<file path="src/rtl/f_div_detect.sv">
// f_div_detect -- divisor recovery for a clock-divider output.
//
// Measures the number of clk_in cycles between consecutive edges of sig_in,
// which is a divided clock generated from clk_in. It reports the equivalent
// divider setting, flags lock when the setting is stable, and flags a sticky
// timeout when no edge arrives.
//
// Ports:
//   clk_in   in   1      system clock, rising edge
//   reset    in   1      synchronous active-low reset, clears all state
//   sig_in   in   1      divided clock under measurement (synchronised here)
//   en       in   1      1 = measure; 0 = return to IDLE, clear err/locked
//   div_out  out  CNT_W  last measured divisor (edge spacing minus 1)
//   valid    out  1      one-cycle pulse when div_out is updated
//   locked   out  1      LOCK_N consecutive equal measurements seen
//   err      out  1      sticky timeout: no edge within 2^CNT_W cycles
module f_div_detect #(
    parameter int CNT_W  = 4,
    parameter int LOCK_N = 2
) (
    input  logic             clk_in,
    input  logic             reset,
    input  logic             sig_in,
    input  logic             en,
    output logic [CNT_W-1:0] div_out,
    output logic             valid,
    output logic             locked,
    output logic             err
);

    localparam int LW = $clog2(LOCK_N + 1);
    localparam logic [CNT_W-1:0] CNT_MAX  = '1;
    localparam logic [LW-1:0]    LOCK_MAX = LW'(LOCK_N);
    localparam logic [LW-1:0]    LOCK_ONE = LW'(1);

    typedef enum logic [1:0] {
        IDLE      = 2'd0,
        WAIT_EDGE = 2'd1,
        MEASURE   = 2'd2,
        ERROR     = 2'd3
    } state_t;

    state_t           state_q, state_d;
    logic             s1_q, s2_q, sprev_q;
    logic [CNT_W-1:0] cnt_q, cnt_d;
    logic [CNT_W-1:0] div_q, div_d;
    logic             valid_q, valid_d;
    logic [LW-1:0]    lock_q, lock_d;
    logic             edge_w;

    // Either-polarity edge on the synchronised input.
    assign edge_w = s2_q ^ sprev_q;

    always_ff @(posedge clk_in) begin
        if (!reset) begin
            state_q <= IDLE;
            s1_q    <= 1'b0;
            s2_q    <= 1'b0;
            sprev_q <= 1'b0;
            cnt_q   <= '0;
            div_q   <= '0;
            valid_q <= 1'b0;
            lock_q  <= '0;
        end else begin
            state_q <= state_d;
            s1_q    <= sig_in;
            s2_q    <= s1_q;
            sprev_q <= s2_q;
            cnt_q   <= cnt_d;
            div_q   <= div_d;
            valid_q <= valid_d;
            lock_q  <= lock_d;
        end
    end

    always_comb begin
        state_d = state_q;
        cnt_d   = cnt_q;
        div_d   = div_q;
        valid_d = 1'b0;
        lock_d  = lock_q;
        if (!en) begin
            // Dropping enable discards any partial count without a valid.
            state_d = IDLE;
            cnt_d   = '0;
            lock_d  = '0;
        end else begin
            case (state_q)
                IDLE: begin
                    cnt_d   = '0;
                    lock_d  = '0;
                    state_d = WAIT_EDGE;
                end
                WAIT_EDGE: begin
                    // First edge only establishes the phase reference.
                    if (edge_w) begin
                        cnt_d   = '0;
                        state_d = MEASURE;
                    end else if (cnt_q == CNT_MAX) begin
                        cnt_d   = '0;
                        state_d = ERROR;
                    end else begin
                        cnt_d = cnt_q + CNT_W'(1);
                    end
                end
                MEASURE: begin
                    if (edge_w) begin
                        div_d   = cnt_q;
                        valid_d = 1'b1;
                        cnt_d   = '0;
                        // lock_q is 0 only for the first measurement after
                        // alignment, which always restarts the run at 1.
                        if (lock_q != '0 && cnt_q == div_q)
                            lock_d = (lock_q == LOCK_MAX) ? LOCK_MAX : lock_q + LOCK_ONE;
                        else
                            lock_d = LOCK_ONE;
                    end else if (cnt_q == CNT_MAX) begin
                        cnt_d   = '0;
                        lock_d  = '0;
                        state_d = ERROR;
                    end else begin
                        cnt_d = cnt_q + CNT_W'(1);
                    end
                end
                ERROR: begin
                    cnt_d  = '0;
                    lock_d = '0;
                end
                default: begin
                    state_d = IDLE;
                    cnt_d   = '0;
                    lock_d  = '0;
                end
            endcase
        end
    end

    assign div_out = div_q;
    assign valid   = valid_q;
    assign locked  = (lock_q == LOCK_MAX);
    assign err     = (state_q == ERROR);

endmodule

</file>
<file path="config.mk">
export PLATFORM = ihp-sg13g2
export DESIGN_NAME = f_div_detect
export DESIGN_NICKNAME = d
export VERILOG_FILES = /design/src/rtl/f_div_detect.sv
export SDC_FILE = /design/constraint.sdc
export NUM_CORES = 1
export LEC_CHECK = 0
export BUFFER_PORTS_ARGS = -buffer_cell sg13g2_buf_2
export CAP_MARGIN = 20
export CORE_AREA = 20 20 83 86
export CTS_CLUSTER_SIZE = 7
export DETAILED_ROUTE_END_ITERATION = 7
export DIE_AREA = 0 0 103 106
export PLACE_DENSITY_LB_ADDON = 0.1
export RECOVER_POWER = 100
export REMOVE_ABC_BUFFERS = 1
export SETUP_SLACK_MARGIN = 0.4
export SLEW_MARGIN = 20
export SYNTH_ARGS = -nofsm -noshare
export SYNTH_HDL_FRONTEND = slang
export SYNTH_SLANG_ARGS = --single-unit
</file>
<file path="constraint.sdc">
create_clock -name clk_in -period 2.3 [get_ports clk_in]
set_input_delay 0.23 -clock clk_in [delete_from_list [all_inputs] [get_ports clk_in]]
set_output_delay 0.23 -clock clk_in [all_outputs]
set_load 0.03 [all_outputs]
</file>
; ---- After elaboration in Yosys (flattened, before gate mapping)
; Index checks and enable logic that the tools add are counted.
[totals]
ff_bits = 16
input_bits = 4
output_inout_bits = 7
elab_cells = 44
[op_classes]
add_sub_neg = 2
n_eq_ne = 8
n_mux = 13
n_bitwise = 1
reduce_logical = 12
[op_table]
columns = cell, count
row1 = $mux W2, 7
row2 = $mux W4, 2
row3 = $pmux W4 S2, 1
row4 = $eq A2 B2 Y1 const B, 3
row5 = $pmux W2 S3, 1
row6 = $reduce_and A2 Y1, 3
row7 = $reduce_and A3 Y1, 2
row8 = $add A4 B1 Y4 const B, 1
row9 = $eq A4 B4 Y1, 1
row10 = $eq A4 B4 Y1 const B, 1
row11 = $pmux W2 S2, 1
row12 = $reduce_bool A2 Y1, 2
row13 = $reduce_or A2 Y1, 2
row14 = $ne A3 B3 Y1 const B, 1
row15 = $reduce_bool A3 Y1, 1
row16 = $add A2 B1 Y2 const B, 1
row17 = $eq A2 B1 Y1 const B, 1
row18 = $logic_not A2 Y1, 1
row19 = $ne A2 B2 Y1 const B, 1
row20 = $logic_and A1 B1 Y1, 1
row21 = $mux W1, 1
row22 = $xor A1 B1 Y1, 1

; ---- Longest topological paths before layout
; Gate-level depths: netlist of run 1.
[logic_depth]
ltp_word = 5
mapped_depth = 4
mapped_depth_nobuf = 4

; ---- Worst setup path before layout of run 1
; No wires, ideal clock.
[synth_path]
kind = register to register
start = register s2_q
end = register div_q[1] (netlist: div_out[1])
setup_time_ns = 0.116
arrival_time_ns = 0.885
required_time_ns = 2.184
setup_slack_ns = 1.299
stages_incl_launch_ff = 5
path_buffers = 0
period_less_slack_ns = 1.001
path_cell_list = dfrbpq_1 xor2_1 nand3_1 mux2_1 and2_1
[synth_between]
elab_chain_cells = 2
[synth_rtl]
columns = element, line_no
row1 = start: declaration, 44  ; logic s1_q, s2_q, sprev_q;
row2 = start signal: assignment, 67  ; s2_q <= s1_q;
row3 = $xor A1 B1 Y1, 52  ; assign edge_w = s2_q ^ sprev_q;
row4 = $reduce_and A3 Y1 (no source line), --
row5 = end signal: assignment, 70  ; div_q <= div_d;
row6 = end: declaration, 46  ; logic [CNT_W-1:0] div_q, div_d;
; No other way between the ends.
; A chain may end at the register's enable or synchronous reset.

; ---- Worst setup path after layout of run 1
[layout_path]
start = register s2_q
end = register div_q[2] (netlist: div_out[2])
; Same word-level chain as after synthesis.

==> results by group, run 1 <==
Status
  – Outcome: finished clean

Clock tree
  – CTS tree: done
  – Hold buffers post-CTS: 0
  – H-tree depth: 2
  – Clock Latency Late Sink: 0.18 ns
  – Post-CTS Resized: 0
  – Clock Sink Count: 16
  – Number of buffers on the longest clock path: 2
  – Total CTS buffers: 5
  – Clock Pin Slew Worst Setup and Hold Paths: 0.04 ns
  – Setup bufs post-CTS: 0
  – Root Driver: buf_2

Run
  – Max_cap viols: 0

Min path
  – Hold crit path type: input pin to register

STA
  – Rel. slew slack: 0.887
  – Hold_ws: 0.204 ns
  – Hold Fails Final Rpt: 0
  – Crit share post-route: 0.521
  – RSZ-0062 raised after global routing: no
  – Final min period: about 1.2 ns
  – Final Max Slew Viols: 0
  – Skew final: roughly 0.0043 ns
  – Final setup TNS: 0 ns
  – Pins over their fanout limit: 0
  – Final setup margin: 1.10 ns
  – Fmax: 835 MHz
  – Slew @ Worst Pin: 0.283 ns
  – Final-report setup violation count: 0

Yosys
  – Yosys top cell by area: dfrbpq_1
  – Sequential cell area fraction in the yosys report: 0.568
  – Post-synthesis cell type count: 22
  – Syn Inst Count: between 70 and 80
  – Seq cells post-synth: 16
  – Area of the mapped netlist: 1380 sq um
  – Synth Warn #: 1
  – Ranking of synthesized cells by area: dfrbpq_1, and2_1, mux2_1
  – Share of the synthesized area in the top cell type: 0.568
  – Avg Inst Size Synth: 19.2 sq um

Placed design
  – Final GP Congestion: 0.477
  – Final HPWL DP: 1560 um
  – Post-Place Setup Slack: 1.13 ns
  – Cell Area, Placed: about 1600 sq um
  – IO Port Bufs: 10

Global route
  – Vias in the first global route: 567
  – Overall global routing resource usage: 0.0295
  – Largest net degree at the start of global routing: 8
  – First-pass GRT wire length: ~3300 um
  – Antenna violations before repair: 0
  – Gr ovfl total: 0

Pwr
  – LEAKAGE: 136 nW
  – PwrDens: 307 nW/um^2
  – Peak supply drop: 1.39 mV

Drt
  – Drt drc: 0
  – Pre-antenna DRT Iters: 4
  – Vias post-DR: around 550
  – Metal3 wire len: 1010 um
  – Metal4 WL: around 42 um
  – Wire per inst: just under 20 um
  – WL final: 1980 um
  – Vias per cell: ~5.4
  – Post-route ant nets: 0
  – DRT iter0 DRCs: 27
  – Metal2 wire length: just over 900 um

Final layout
  – Design Area, Final: about 1600 sq um
  – Share of cells above drive strength 1: 0.0882
  – Reg area: 784 sq um
  – Footprint of the multi-input gates: 557 sq um
  – Post-layout util: 0.426
  – Syn-to-layout area delta: 16.6%
  – Antenna cells: 0
  – Most frequent cells in the layout: dfrbpq_1, tiehi, buf_1, and2_1, buf_2
  – Fillcell total: about 250
  – Final nets: between 100 and 150

Floorplanning
  – Tapcell count: 0
  – Initial Utilization: 0.365
  – Core area: 3770 sq um
  – Row cnt: 16
  – Die area: ~11,000 sq um
  – Die Wd: roughly 100 um
  – Die Span Y: approximately 110 um
  – I/O pins: 11

Critical path
  – Worst Path Required: 2.36 ns
  – Critical path data arrival time: 1.26 ns
  – CP max FO: 7
  – Critical path launch point type: register
  – Critical Path End Type: register
  – Crit Path Category: register to register
## where the power goes
part           total, mW  switching, mW  internal (mW)
registers          0.381        0.00174          0.379
logic             0.0135        0.00918        0.00429
clock network      0.100         0.0572         0.0429
## final cells by class
class | count | area share
repair buffers | 11 | 0.0519
multi-input cells | 50 | 0.347
clock buffers | 5 | 0.0282
inverters | 4 | 0.0135
tie cells | 16 | 0.0722
flip-flops and latches | 16 | 0.488
## cells in the mapped netlist, drive strengths merged
cell,count
a21oi,3
and4,1
inv,4
and3,2
or3,1
or2,1
tiehi,1
dfrbpq,16
buf,1
nor4,2
xnor2,2
nand2,2
and2,8
xor2,5
nand3,3
o21ai,6
a221oi,1
nor2,4
nor2b,3
or4,2
mux2,4
## flip-flops by register name, indices dropped and copies added (netlist names)
name     count
valid        1
lock_q       2
s1_q         1
div_out      4
s2_q         1
cnt_q        4
state_q      2
sprev_q      1
## path summary, 6_finish.rpt
kind	startpoint	endpoint	slack (ns)	cells past startpoint
setup / recovery	s2_q	div_out[2]	1.10	4
setup reg to reg	s2_q	div_out[2]	1.10	4
hold reg to reg	s1_q	s2_q	0.27	1
hold / removal	sig_in	s1_q	0.20	2
## cells by family after synthesis
logic type / Yosys count / synth area share
compound gates: 10 / 0.0697
simple gates: 29 / 0.208
xor+xnor: 7 / 0.0737
buf+inv: 5 / 0.0224
mux: 4 / 0.0526
flops: 16 / 0.568
other cells: 1 / 0.00526
## routing by layer
metal   track usage  up-vias  part of all wire
Metal3       0.0497        6              0.51
Metal4            0        0             0.021
Metal5            0        -                 0
Metal2       0.0713      244              0.47
Metal1            -      304                 -
## critical path: stages (launching register included)
cell      delay (ns)
dfrbpq_1        0.19
xor2_1          0.26
nand3_1         0.33
mux2_1          0.21
and2_1          0.09
## through the flow
step | power (mW) | cells
6_report | 0.494 | 102
5_1_grt | 0.511 | 102
4_1_cts | 0.498 | 102
3_5_place_dp | 0.399 | 97
3_3_place_gp | 0.399 | 97
2_1_floorplan | 0.394 | 86
Power figures use the tool's default switching activity.
==> run 2, diff against run 1 <==
Settings changed: ABC_AREA set to 1.
Clock period 2.3 ns to 1.2 ns, I/O delays scaled along.
==> run 2 against run 1 <==
Effect of this change: total power increased by 97%; first-iteration DRC count decreased by 59%; global-route usage increased by 0.13 points; core utilization increased by 3.8 points; critical path type unchanged; via count increased by 13%; synthesized cell count increased by 29%; synthesized area increased by 0.79%; highest routed layer unchanged; sequential power increased by 92%.
==> results by group, run 2 <==
Final layout
  – Post-layout util: 0.464
  – Syn-to-layout area delta: 26.0%
  – Final nets: ~140
  – Share of cells above drive strength 1: 0.140
  – Reg area: 791 sq um
  – Footprint of the multi-input gates: 546 sq um
  – Fillcell total: 239
  – Antenna cells: 0
  – Commonest non-fill, non-tap cell in the layout: buf_1
  – Most frequent cells in the layout: buf_1, nand2_1, tiehi, inv_1, dfrbpq_1

Critical path
  – Critical Path End Type: register
  – Cells on worst reg2reg path: 6
  – Most used cell, CP: buf_1
  – Crit path max-delay family: simple AND/OR/NAND/NOR gates
  – CP peak stage delay: around 0.19 ns
  – Critical path launch point type: register
  – CP max FO: 7
  – Buf/Inv on CP: 2
  – Slowest CP cell: dfrbpq_1
  – Critical-path cell list: xnor2_1 -> buf_1 -> nor2_1 -> nand2_1 -> buf_1 -> a21oi_1
  – Critical path data arrival time: around 1.0 ns
  – Crit Path Category: register to register
  – Worst Path Required: 1.26 ns
  – Critical path depth in cells: 6

Floorplanning
  – Initial Utilization: 0.368
  – Die Span Y: 106 um
  – I/O pins: 11
  – Die Wd: about 100 um
  – Core area: 3770 sq um
  – Die area: roughly 11,000 sq um
  – Tapcell count: 0
  – Row cnt: 16

STA
  – Hold Fails Final Rpt: 0
  – Final min period: 0.978 ns
  – Fmax: around 1000 MHz
  – Skew final: 0.00881 ns
  – Final Max Slew Viols: 0
  – Crit share post-route: 0.815
  – RSZ-0062 raised after global routing: yes
  – Slew @ Worst Pin: 0.162 ns
  – Final setup TNS: 0 ns
  – Rel. slew slack: 0.935
  – Pins over their fanout limit: 0
  – Final-report setup violation count: 0

Yosys
  – Sequential cell area fraction in the yosys report: 0.564
  – Most frequent cells after synthesis: nand2_1, dfrbpq_1, inv_1
  – Syn Inst Count: 93
  – Share of the synthesized area in the top cell type: 0.564
  – Synth Warn #: 1
  – Ys flop type: dfrbpq_1
  – Ranking of synthesized cells by area: dfrbpq_1, nand2_1, nor2_1
  – Avg Inst Size Synth: 14.9 sq um
  – Seq cells post-synth: 16
  – Yosys top cell by area: dfrbpq_1
  – Area of the mapped netlist: between 1000 and 1500 sq um
  – Most instantiated library cell after synthesis: nand2_1
  – Post-synthesis cell type count: 16

Global route
  – First-pass GRT wire length: 3380 um
  – Largest net degree at the start of global routing: 9
  – Gr ovfl total: 0
  – Antenna violations before repair: 0
  – Vias in the first global route: 589
  – Overall global routing resource usage: 0.0308

Clock tree
  – Clock Sink Count: 16
  – Total CTS buffers: 5
  – Clock Latency Late Sink: 0.19 ns
  – CTS tree: done
  – Root Driver: buf_2
  – Clock Pin Slew Worst Setup and Hold Paths: about 0.050 ns
  – H-tree depth: 2
  – Number of buffers on the longest clock path: 2

Placed design
  – IO Port Bufs: 10
  – Final HPWL DP: 1520 um
  – Final GP Congestion: about 0.47

Run
  – Max_cap viols: 0

Min path
  – Hold path depth: 3
  – Hold crit path type: input pin to register

Drt
  – Post-route ant nets: 0
  – DRT iter0 DRCs: 11
  – WL final: 2170 um
  – Drt drc: 0
  – Wire per inst: between 15 and 20 um
  – Vias per cell: approximately 4.6
  – Pre-antenna DRT Iters: 2
  – Vias post-DR: approximately 630

Pwr
  – LEAKAGE: between 100 and 150 nW
  – Peak supply drop: 4.06 mV
  – PwrDens: 556 nW/um^2

Status
  – Outcome: finished clean
run 2: cell types whose count changed in the layout (fill, tap and decap cells not counted), moves of 4 or more:
cell      before  now
nand2_1        2   20
buf_1          9   21
inv_1          4   15
and2_1         8    0
nor2_1         4   10
a21oi_1        3    7
dfrbpq_1      16   12
dfrbpq_2       0    4
mux2_1         4    0
xor2_1         5    1
run 2: area by class of cell:
class	instances	area share
Timing Repair Buffer	23	0.0974
Inverter	15	0.0466
Clock buffer	5	0.0259
Multi-Input combinational cell	61	0.312
Tie cell	16	0.0663
Sequential cell	16	0.452
run 2: report_power, final:
group / switching (mW) / internal (mW)
sequential: 0.00359 / 0.728
combinational: 0.0255 / 0.0162
clock: 0.117 / 0.0823
run 2: stage by stage:
step	instance area (sq um)	worst slack, ns	power, mW	hold slack [ns]	cells
after floorplan	1500	0.412	0.763	0.199	108
after global placement	1590	0.245	0.773	0.253	118
after detailed placement	1590	0.233	0.774	0.255	118
after CTS	1710	0.355	0.975	0.0613	128
after global routing	1750	0.127	1.00	0.0695	136
final	1750	0.222	0.973	0.0710	136
run 2: worst paths after layout:
| kind | startpoint | to | slack [ns] |
|---|---|---|---|
| worst max-delay path | s2_q | div_out[1] | 0.22 |
| worst min-delay path | sig_in | s1_q | 0.07 |
| worst max register to register | s2_q | div_out[1] | 0.22 |
| worst min register to register | s1_q | s2_q | 0.28 |
run 2: kinds of logic (layout without fill, tap and decap cells):
group	count (synthesis)	after routing	share of synthesized area
simple gates	46	46	0.262
flops	16	16	0.564
buf+inv	15	43	0.0587
compound gates	12	12	0.0783
xor+xnor	3	3	0.0313
other cells	1	16	0.00522
run 2: what timing repair did:
action | 4_1_cts | 5_1_grt
hold buffers | 0 | 0
gates resized for setup | 10 | 8
endpoints found under the setup margin | 12 | 11
endpoints found under the hold margin | 0 | 0
setup buffers | 5 | 8
pin swaps | 6 | 7
run 2: layer usage:
| layer | vias to the layer above | wire (um) | GRT usage |
|---|---|---|---|
| Metal1 | 370 | - | - |
| Metal2 | 253 | 1200 | 0.0791 |
| Metal3 | 4 | 964 | 0.0487 |
| Metal4 | 0 | 4 | 0 |
| Metal5 | - | 0 | 0 |
run 2: tightest hold or removal path, stage by stage:
cell and delay [ns]:
buf_2 0.06, nand2_1 0.03, inv_1 0.02
==> run 3, diff against run 2 <==
Clock period 1.2 ns to 0.9 ns, I/O delays scaled along.
==> run 3 against run 2 <==
Effect of this change: first-iteration DRC count grew 110%; largest power group unchanged; clock skew shrank 0.0029 ns; via count increased by 6.2%; fmax rose by 13%; clock power is 28% higher; core utilization rose by 9.1 points; highest routed layer unchanged.
==> results by group, run 3 (same netlist as run 2, synthesis figures left out) <==
Global route
  – Largest net degree at the start of global routing: 9
  – Antenna violations before repair: 0
  – Vias in the first global route: approximately 670
  – Gr ovfl total: 0
  – Overall global routing resource usage: 0.0343
  – First-pass GRT wire length: 3890 um

STA
  – RSZ-0062 raised after global routing: yes
  – Final-report setup violation count: 0
  – Pins over their fanout limit: 0
  – Final Max Slew Viols: 0
  – Slew @ Worst Pin: 0.143 ns
  – Fmax: 1150 MHz
  – Crit share post-route: 0.964
  – Final min period: 0.868 ns
  – Skew final: between 0.005 and 0.006 ns
  – Rel. slew slack: 0.943
  – Hold Fails Final Rpt: 0

Floorplanning
  – Initial Utilization: 0.368
  – I/O pins: 11
  – Tapcell count: 0
  – Die area: 10,900 sq um
  – Die Span Y: 106 um
  – Row cnt: 16
  – Die Wd: around 100 um
  – Core area: 3770 sq um

Critical path
  – Crit Path Category: register to register
  – Critical path launch point type: register
  – Slowest CP cell: dfrbpq_2
  – Worst Path Required: 0.96 ns
  – Critical path data arrival time: 0.93 ns
  – Cells on worst reg2reg path: 6
  – FF-to-FF Start: s2_q
  – Worst r2r dst: div_out[2]
  – CP max FO: 8
  – R2r setup slk: about 0.032 ns
  – Critical-path cell list: xnor2_1 -> buf_2 -> nor2_2 -> nand2_2 -> o21ai_1 -> a21oi_1
  – Critical path endpoint: div_out[2]
  – Critical Path Start: s2_q
  – CP peak stage delay: ~0.19 ns
  – Critical Path End Type: register

Clock tree
  – Total CTS buffers: 5
  – H-tree depth: 2
  – Hold buffers post-CTS: 0
  – Number of buffers on the longest clock path: 2
  – Root Driver: buf_2
  – Clock Sink Count: 16
  – Clock Latency Late Sink: 0.18 ns
  – CTS tree: done
  – Clock Pin Slew Worst Setup and Hold Paths: 0.05 ns

Final layout
  – Most frequent cells in the layout: buf_1, tiehi
  – Antenna cells: 0
  – Final nets: 153
  – Non-filler cells, final: ~150
  – Post-layout util: 0.555
  – Fillcell total: 215
  – Commonest non-fill, non-tap cell in the layout: buf_1
  – Syn-to-layout area delta: 50.8%
  – Share of cells above drive strength 1: 0.429

Pwr
  – PwrDens: 629 nW/um^2
  – LEAKAGE: between 100 and 150 nW
  – Peak supply drop: 8.69 mV

Min path
  – Hold crit path type: input pin to register

Status
  – Outcome: finished clean

Run
  – Max_cap viols: 0

Drt
  – Pre-antenna DRT Iters: 4
  – Wire per inst: between 15 and 20 um
  – Vias per cell: about 4.5
  – Drt drc: 0
  – Vias post-DR: 666
  – WL final: approximately 2400 um
  – DRT iter0 DRCs: 23
  – Post-route ant nets: 0

Placed design
  – Final GP Congestion: 0.473
  – IO Port Bufs: 10
  – Final HPWL DP: 1660 um
  – Placed insts: 125
run 3: cell type report:
| type | count | area, sq um | share of cell area |
|---|---|---|---|
| timing repair buffer | 34 | 417 | 0.199 |
| clock buffer | 5 | 45.4 | 0.0216 |
| inverter | 15 | 88.9 | 0.0424 |
| sequential | 16 | 804 | 0.384 |
| tie | 16 | 116 | 0.0554 |
| multi-input combinational | 61 | 624 | 0.298 |
run 3: how the worst min path moves through the flow:
stage                start  endpoint  slack, ns  cells after the start
floorplan            reset      s1_q       0.17                      2
global placement    sig_in      s1_q       0.24                      3
detailed placement  sig_in      s1_q       0.24                      3
CTS                 sig_in      s1_q       0.05                      3
global route        sig_in      s1_q       0.03                      3
finish              sig_in      s1_q       0.06                      3
run 3: per-stage QoR:
stage                     power, mW  setup WS, ns  instance area, sq um  hold slack (ns)  TNS (ns)
after detailed placement       1.04        0.0324                  1650            0.243         0
after global placement         1.04        0.0415                  1650            0.239         0
final                          1.32        0.0321                  2100           0.0560         0
after floorplan                1.02         0.112                  1500            0.169         0
after CTS                      1.31        0.0611                  2010           0.0535         0
after global routing           1.36       -0.0385                  2100           0.0296    -0.122
run 3: timing repair:
item | in CTS | in global routing
gates resized for setup | 52 | 7
setup buffers | 10 | 7
gates cloned | 0 | 0
pin swaps | 8 | 8
setup endpoints to repair | 20 | 21
run 3: per-layer routing:
layer	GRT usage	part of all wire	up-vias	wire length, um
Metal4	0	0.011	0	26
Metal2	0.0901	0.58	264	1400
Metal5	0	0	-	0
Metal1	-	-	393	-
Metal3	0.0527	0.41	9	989
run 3: power breakdown:
group          switching (mW)  internal (mW)
Clock                   0.144          0.110
Combinational          0.0457         0.0396
Sequential            0.00456          0.974
Total                   0.195           1.12
run 3: worst max-delay path, delay by kind of cell (launching register included):
kind	cells	cell delay [ns]
XOR/XNOR	1	0.12
flip-flops	1	0.19
AO/OA/AOI/OAI	2	0.15
AND/OR/NAND/NOR	2	0.18
buffers and inverters	1	0.11
